**src/rtl/alu_seq_pkg.sv**
```systemverilog
// rtl/alu_seq_pkg.sv - shared types, opcodes and IR field layout for the ALU control sequencer
//
// Contents:
//   state_t        : sequencer state encoding (IDLE, T0..T6)
//   OP_*           : supported opcode values
//   *_MSB          : IR field MSB positions for the default 32-bit layout
//   field_msb()    : MSB of register field 'slot' (0=ra, 1=rb, 2=rc) for any layout

package alu_seq_pkg;

    typedef enum logic [2:0] {
        ST_IDLE = 3'd0,
        ST_T0   = 3'd1,
        ST_T1   = 3'd2,
        ST_T2   = 3'd3,
        ST_T3   = 3'd4,
        ST_T4   = 3'd5,
        ST_T5   = 3'd6,
        ST_T6   = 3'd7
    } state_t;

    localparam logic [4:0] OP_ADD = 5'b00011;
    localparam logic [4:0] OP_SUB = 5'b00100;
    localparam logic [4:0] OP_SHR = 5'b00101;
    localparam logic [4:0] OP_SHL = 5'b00110;
    localparam logic [4:0] OP_ROR = 5'b00111;
    localparam logic [4:0] OP_ROL = 5'b01000;
    localparam logic [4:0] OP_AND = 5'b01010;
    localparam logic [4:0] OP_OR  = 5'b01011;
    localparam logic [4:0] OP_MUL = 5'b01110;
    localparam logic [4:0] OP_DIV = 5'b01111;
    localparam logic [4:0] OP_NEG = 5'b10000;
    localparam logic [4:0] OP_NOT = 5'b10001;

    // Default layout: opcode[31:27], ra[26:23], rb[22:19], rc[18:15].
    localparam int OPC_MSB = 31;
    localparam int RA_MSB  = 26;
    localparam int RB_MSB  = 22;
    localparam int RC_MSB  = 18;

    // Register fields are packed MSB-first directly below the opcode.
    function automatic int field_msb(int irw, int opw, int idx_w, int slot);
        return irw - opw - 1 - slot * idx_w;
    endfunction

endpackage

```
**src/rtl/alu_seq_ctrl_reg_onehot_dec.sv**
```systemverilog
// rtl/alu_seq_ctrl_reg_onehot_dec.sv - register index to one-hot enable decoder
//
// Module reg_onehot_dec
//   idx    : in  REG_IDX_W  register index
//   en     : in  1          decoder enable; 0 gives all-zero
//   onehot : out NUM_REGS   one-hot select; all-zero when idx >= NUM_REGS

module reg_onehot_dec #(
    parameter int NUM_REGS  = 16,
    parameter int REG_IDX_W = 4
) (
    input  logic [REG_IDX_W-1:0] idx,
    input  logic                 en,
    output logic [NUM_REGS-1:0]  onehot
);

    // Only indices below NUM_REGS have an output bit, so an out-of-range
    // index matches nothing and the result is all-zero.
    always_comb begin
        onehot = '0;
        for (int i = 0; i < NUM_REGS; i++) begin
            onehot[i] = en && (idx == REG_IDX_W'(i));
        end
    end

endmodule

```
**src/rtl/alu_seq_ctrl.sv**
```systemverilog
// rtl/alu_seq_ctrl.sv - hardwired fetch/execute control sequencer for a three-operand register ALU
//
// Optional feature macro: ALU_SEQ_HILO_EN (adds MUL/DIV with two-word LO/HI write-back)
//
// Ports:
//   clk, clr           : clock, synchronous active-low reset
//   start              : begin an instruction cycle (sampled in IDLE only)
//   mem_rdy            : memory read data valid (releases T1)
//   ir                 : IR register contents
//   Rin, Rout          : one-hot register load / drive enables
//   PCout..LOin        : datapath strobes
//   alu_op             : ALU opcode, valid in T4, else 0
//   busy               : high in every non-IDLE state
//   done               : pulse in the final execute state
//   illegal            : pulse in T3 on an unsupported opcode or register index

module alu_seq_ctrl
    import alu_seq_pkg::*;
#(
    parameter int NUM_REGS  = 16,
    parameter int REG_IDX_W = 4,
    parameter int OPW       = 5,
    parameter int IRW       = 32
) (
    input  logic                 clk,
    input  logic                 clr,
    input  logic                 start,
    input  logic                 mem_rdy,
    input  logic [IRW-1:0]       ir,
    output logic [NUM_REGS-1:0]  Rin,
    output logic [NUM_REGS-1:0]  Rout,
    output logic                 PCout,
    output logic                 PCin,
    output logic                 incPC,
    output logic                 MARin,
    output logic                 Read,
    output logic                 MDRin,
    output logic                 MDRout,
    output logic                 IRin,
    output logic                 Yin,
    output logic                 Zin,
    output logic                 ZLowOut,
    output logic                 ZHighOut,
    output logic                 HIin,
    output logic                 LOin,
    output logic [OPW-1:0]       alu_op,
    output logic                 busy,
    output logic                 done,
    output logic                 illegal
);

    localparam int F_RA_MSB = field_msb(IRW, OPW, REG_IDX_W, 0);
    localparam int F_RB_MSB = field_msb(IRW, OPW, REG_IDX_W, 1);
    localparam int F_RC_MSB = field_msb(IRW, OPW, REG_IDX_W, 2);
    localparam int LOW_W    = IRW - OPW - 3 * REG_IDX_W;
    localparam logic [REG_IDX_W:0] REG_LIMIT = (REG_IDX_W + 1)'(NUM_REGS);

    state_t               state;
    state_t               state_nxt;
    logic [OPW-1:0]       op_q;
    logic [REG_IDX_W-1:0] ra_q;
    logic [REG_IDX_W-1:0] rb_q;
    logic [REG_IDX_W-1:0] rc_q;

    logic                 op_ok;
    logic                 hilo_op;
    logic                 regs_ok;
    logic                 legal;

    logic                 rin_en;
    logic                 rout_en;
    logic [REG_IDX_W-1:0] rout_idx;

    // IR bits below rc carry no meaning for register-ALU instructions.
    generate
        if (LOW_W > 0) begin : g_ir_low
            logic unused_ir_low;
            assign unused_ir_low = ^ir[LOW_W-1:0];
        end
    endgenerate

    // State register.
    always_ff @(posedge clk) begin
        if (!clr) begin
            state <= ST_IDLE;
        end else begin
            state <= state_nxt;
        end
    end

    // Instruction fields are captured as T3 is entered and held for the
    // rest of the instruction, so T3..T6 see a stable decode.
    always_ff @(posedge clk) begin
        if (!clr) begin
            op_q <= '0;
            ra_q <= '0;
            rb_q <= '0;
            rc_q <= '0;
        end else if (state == ST_T2) begin
            op_q <= ir[IRW-1 -: OPW];
            ra_q <= ir[F_RA_MSB -: REG_IDX_W];
            rb_q <= ir[F_RB_MSB -: REG_IDX_W];
            rc_q <= ir[F_RC_MSB -: REG_IDX_W];
        end
    end

    // Opcode decode from the latched fields only (keeps outputs Moore).
    always_comb begin
        op_ok   = 1'b0;
        hilo_op = 1'b0;
        case (op_q)
            OPW'(OP_ADD), OPW'(OP_SUB), OPW'(OP_AND), OPW'(OP_OR),
            OPW'(OP_SHR), OPW'(OP_SHL), OPW'(OP_ROR), OPW'(OP_ROL),
            OPW'(OP_NEG), OPW'(OP_NOT): op_ok = 1'b1;
`ifdef ALU_SEQ_HILO_EN
            OPW'(OP_MUL), OPW'(OP_DIV): begin
                op_ok   = 1'b1;
                hilo_op = 1'b1;
            end
`endif
            default: ;
        endcase
    end

    assign regs_ok = ({1'b0, ra_q} < REG_LIMIT) &&
                     ({1'b0, rb_q} < REG_LIMIT) &&
                     ({1'b0, rc_q} < REG_LIMIT);
    assign legal   = op_ok && regs_ok;

    // Next-state logic.
    always_comb begin
        state_nxt = state;
        case (state)
            ST_IDLE: if (start) state_nxt = ST_T0;
            ST_T0:   state_nxt = ST_T1;
            ST_T1:   if (mem_rdy) state_nxt = ST_T2;
            ST_T2:   state_nxt = ST_T3;
            ST_T3:   state_nxt = legal ? ST_T4 : ST_IDLE;
            ST_T4:   state_nxt = ST_T5;
            ST_T5:   state_nxt = hilo_op ? ST_T6 : ST_IDLE;
            ST_T6:   state_nxt = ST_IDLE;
            default: state_nxt = ST_IDLE;
        endcase
    end

    // Output decode.
    always_comb begin
        PCout    = 1'b0;
        PCin     = 1'b0;
        incPC    = 1'b0;
        MARin    = 1'b0;
        Read     = 1'b0;
        MDRin    = 1'b0;
        MDRout   = 1'b0;
        IRin     = 1'b0;
        Yin      = 1'b0;
        Zin      = 1'b0;
        ZLowOut  = 1'b0;
        ZHighOut = 1'b0;
        HIin     = 1'b0;
        LOin     = 1'b0;
        alu_op   = '0;
        done     = 1'b0;
        illegal  = 1'b0;
        rin_en   = 1'b0;
        rout_en  = 1'b0;
        rout_idx = rb_q;
        busy     = (state != ST_IDLE);
        case (state)
            ST_T0: begin
                PCout = 1'b1;
                MARin = 1'b1;
                incPC = 1'b1;
                Zin   = 1'b1;
            end
            // Held for every wait cycle; reloading PC from Z is idempotent.
            ST_T1: begin
                ZLowOut = 1'b1;
                PCin    = 1'b1;
                Read    = 1'b1;
                MDRin   = 1'b1;
            end
            ST_T2: begin
                MDRout = 1'b1;
                IRin   = 1'b1;
            end
            ST_T3: begin
                if (legal) begin
                    rout_en = 1'b1;
                    Yin     = 1'b1;
                end else begin
                    illegal = 1'b1;
                end
            end
            ST_T4: begin
                rout_en  = 1'b1;
                rout_idx = rc_q;
                Zin      = 1'b1;
                alu_op   = op_q;
            end
            ST_T5: begin
                ZLowOut = 1'b1;
                if (hilo_op) begin
                    LOin = 1'b1;
                end else begin
                    rin_en = 1'b1;
                    done   = 1'b1;
                end
            end
            ST_T6: begin
`ifdef ALU_SEQ_HILO_EN
                ZHighOut = 1'b1;
                HIin     = 1'b1;
                done     = 1'b1;
`endif
            end
            default: ;
        endcase
    end

    reg_onehot_dec #(
        .NUM_REGS  (NUM_REGS),
        .REG_IDX_W (REG_IDX_W)
    ) u_rin_dec (
        .idx    (ra_q),
        .en     (rin_en),
        .onehot (Rin)
    );

    reg_onehot_dec #(
        .NUM_REGS  (NUM_REGS),
        .REG_IDX_W (REG_IDX_W)
    ) u_rout_dec (
        .idx    (rout_idx),
        .en     (rout_en),
        .onehot (Rout)
    );

endmodule

```
**config.mk**
```make
export PLATFORM = asap7
export DESIGN_NAME = alu_seq_ctrl
export DESIGN_NICKNAME = d
export VERILOG_FILES = /design/src/rtl/alu_seq_pkg.sv /design/src/rtl/alu_seq_ctrl_reg_onehot_dec.sv /design/src/rtl/alu_seq_ctrl.sv
export SDC_FILE = /design/constraint.sdc
export NUM_CORES = 1
export LEC_CHECK = 0
export ABC_AREA = 1
export BUFFER_PORTS_ARGS = -buffer_cell BUFx2_ASAP7_75t_R
export CORE_MARGIN = 0.5
export CORE_UTILIZATION = 53
export CORNER = TC
export CTS_BUF_LIST = BUFx8_ASAP7_75t_R BUFx16f_ASAP7_75t_R
export CTS_CLUSTER_SIZE = 8
export DETAILED_ROUTE_END_ITERATION = 16
export PLACE_DENSITY = 0.88
export SETUP_SLACK_MARGIN = 40.0
export SYNTH_ARGS = -nofsm -noshare
export SYNTH_HDL_FRONTEND = slang
export SYNTH_SLANG_ARGS = --single-unit
```
**constraint.sdc**
```tcl
# times in ps, capacitances in fF
create_clock -name clk -period 670 [get_ports clk]
set_clock_uncertainty 10 [all_clocks]
set_input_delay 67 -clock clk [delete_from_list [all_inputs] [get_ports clk]]
set_output_delay 67 -clock clk [all_outputs]
set_load 5 [all_outputs]
```
==> impl_results.md <==
* Launch point of the worst path: state[2]$_SDFFE_PN0P_
* Largest net degree at the start of global routing at 21
* Async SR Flop Fraction at 0%
* Cell count after synthesis at 202
* Final TNS setup at 0 ps
* CTS resizes at 0
* Initial Util at 54.7%
* Hold buffer count at cts at 0
* Finished Cell Area at 30.4 um^2
* Final nets at 295
* Syn_area_per_cell at 0.125 um^2
* Yosys warns at 1
* Vias in the first global route at ~1,900
* CP Max Fanout at 17
* ANT cells at 0
* # setup viols final at 0
* Longest Clk Path Bufs at 2
* CP endpoint: Rout[1]
* Vias per cell at 6.30
* CP max-delay cell: DFFHQNx1
* Die Wd at 7.91 um
* Dominant cell type by area after synthesis: DFFHQNx1
* First-pass GRT wire length at 760 um
* Critical path class: reg2out
* Area grow syn2layout at 20.0%
* Delay-heaviest family, CP: buffers and inverters
* CP Capture Type: output port
* Post-synthesis register bit count at 20
* DRC viols at 0
* Antenna-violating nets left at 0
* Drt total wl at approximately 450 um
* Chip Height at between 7 and 8 um
* R2r startpoint: state[2]$_SDFFE_PN0P_
* Critical path launch point type: register
* Share of cells above drive strength 1 at 51.9%
* Worst vdd rail ir drop at 1.07 mV
* Worst-Margin Slew at 139 ps
* Die area at 62.6 um^2
* Drt first-iter violations at 45
* Site Rows at 25
* Mapped Area at 25.3 um^2
* Routability cong. at 0.523
* Sequential fraction of the synthesis area at 23.0%
* Core area at 46.3 um^2
* I/O pin cnt at 90
* CP bufs+invs at 3
* R2R Path End: state[2]$_SDFFE_PN0P_
* Fin. max-slew vios at 0
* Critical path depth at 6
* Final hold vios at 0
* IO Port Bufs at 71
* Htree depth at 1
* Synth cell types at 24
* TritonCTS Sinks at 20
* CP arrival at 430 ps
* Setup Buffers After CTS at 0
* Worst Reg2Reg Path Length in Cells at 4
* Placed Area at 29.8 um^2
* DR vias at just under 2,000
* Worst Path Required at between 500 and 600 ps
* CP peak stage delay at 111 ps
* Post-synth top area share at 23.0%
* Drt wl/cell at 1.47 um
* Status: finished, final reports clean
* Fillers at 251
* LEAKAGE at ~30 nW
* Minimum clock period at approximately 500 ps
* Max Freq at between 1500 and 2000 MHz
* Commonest non-fill, non-tap cells in the layout: 71 x BUFx2, 35 x OA21x2, 29 x AND3x1
* GRT Total Usage at 9.73%
* R2r setup slk at 331 ps
* TritonCTS clock tree: built
* Worst hold path class: in2reg
* Final Cycle Share at 75.6%
* TritonCTS Buffers at 3
* Synth area leaders: DFFHQNx1 23%, OA21x2 14%, NOR3x1 10%
* Slew margin rel. at between 50% and 60%
* Hpwl dp at 363 um
* Crit-path cells: INVx2 -> AND3x1 -> AOI21x1 -> BUFx6f -> NOR3x1 -> BUFx2
* Dominant synthesized flop cell: DFFHQNx1
* TritonRoute pass-1 iters at 2
* Clk pin slew, worst setup/hold paths at about 16 ps
* P per Cell Area at 3580 nW/um^2
* CTS root buffer: BUFx8
* Most common cell after layout, fill and taps aside: BUFx2
* Remaining Overflow, GRT at 0
* Clock Latency Late Sink at 45 ps
* RSZ-0062 raised after global routing: false
* Max Cap Viol at 0
## worst min-delay path by stage
| stage | startpoint | endpoint | slack, ps | depth (start not counted) |
|---|---|---|---|---|
| floorplan | ir[27] | op_q[0]$_SDFFE_PN0P_ | 68 | 1 |
| CTS | ir[25] | ra_q[2]$_SDFFE_PN0P_ | 35 | 2 |
| global placement | rb_q[2]$_SDFFE_PN0P_ | rb_q[2]$_SDFFE_PN0P_ | 82 | 3 |
| global route | ir[25] | ra_q[2]$_SDFFE_PN0P_ | 34 | 2 |
| detailed placement | rb_q[2]$_SDFFE_PN0P_ | rb_q[2]$_SDFFE_PN0P_ | 84 | 3 |
| finish | ir[26] | ra_q[3]$_SDFFE_PN0P_ | 35 | 2 |
## per-stage QoR
step | hold WS [ps] | util (%) | power, mW | setup WS, ps | cells
2_1_floorplan | 67.8 | - | 0.0797 | 357 | 204
3_3_place_gp | 82.2 | 64.0 | 0.0814 | 197 | 303
4_1_cts | 34.9 | 65.6 | 0.109 | 164 | 308
3_5_place_dp | 84.1 | 64.3 | 0.0820 | 216 | 304
6_report | 34.8 | 65.6 | 0.109 | 163 | 308
5_1_grt | 34.0 | 65.6 | 0.112 | 150 | 308
## where the power goes
group	internal, mW	leakage, nW	total, mW	switching (mW)
combinational	0.0125	24.8	0.0367	0.0242
sequential	0.0398	4.41	0.0440	0.00415
clock	0.0159	0.793	0.0279	0.0121
total	0.0682	30.0	0.109	0.0404
## area by class of cell
| type | count | area [um^2] | area share [%] |
|---|---|---|---|
| Sequential cell | 20 | 5.83 | 19.2 |
| Multi-Input combinational cell | 135 | 15.8 | 52.1 |
| Clock buffer | 3 | 0.525 | 1.73 |
| Tie cell | 3 | 0.131 | 0.432 |
| Timing Repair Buffer | 72 | 5.32 | 17.5 |
| Clock inverter | 1 | 0.0729 | 0.240 |
| Tap cell | 50 | 1.46 | 4.80 |
| Inverter | 24 | 1.21 | 3.98 |
## routing by layer
metal  up-vias  wire length (um)  global-route usage [%]
M4          40                42                    2.09
M7           -                 0                       0
M6           0                 0                       0
M2        1005               155                    20.5
M5           0                27                    4.45
M1         770                 -                       -
M3         125               226                    20.1
## worst reg2reg max path: cells and delay by family (launching register included)
family	cells	stage delay [ps]
AO/OA/AOI/OAI	2	73
buffers and inverters	1	86
flip-flops	1	104
AND/OR/NAND/NOR	1	55
## synth_stat cells (2+ instances only)
cell,n
NOR3x1,16
AOI21x1,5
BUFx12f,3
OR3x1,3
INVx1,20
OA21x2,35
NAND2x1,7
NAND3x2,3
OAI21x1,9
BUFx3,3
INVx2,2
DFFHQNx1,20
NOR2x1,6
AND3x1,29
BUFx6f,2
BUFx2,13
NAND3x1,6
NAND2x2,14
## flip-flops by register name, indices dropped and copies added (netlist names)
name	cells
op_q	5
ra_q	4
rb_q	4
rc_q	4
state	3
## cells by family after synthesis
family	synth area share [%]
buffers and inverters	14.3
AO/OA/AOI/OAI	20.6
other	0.173
flip-flops	23.0
AND/OR/NAND/NOR	41.9
Note: power is estimated with default switching activity, not from simulation.
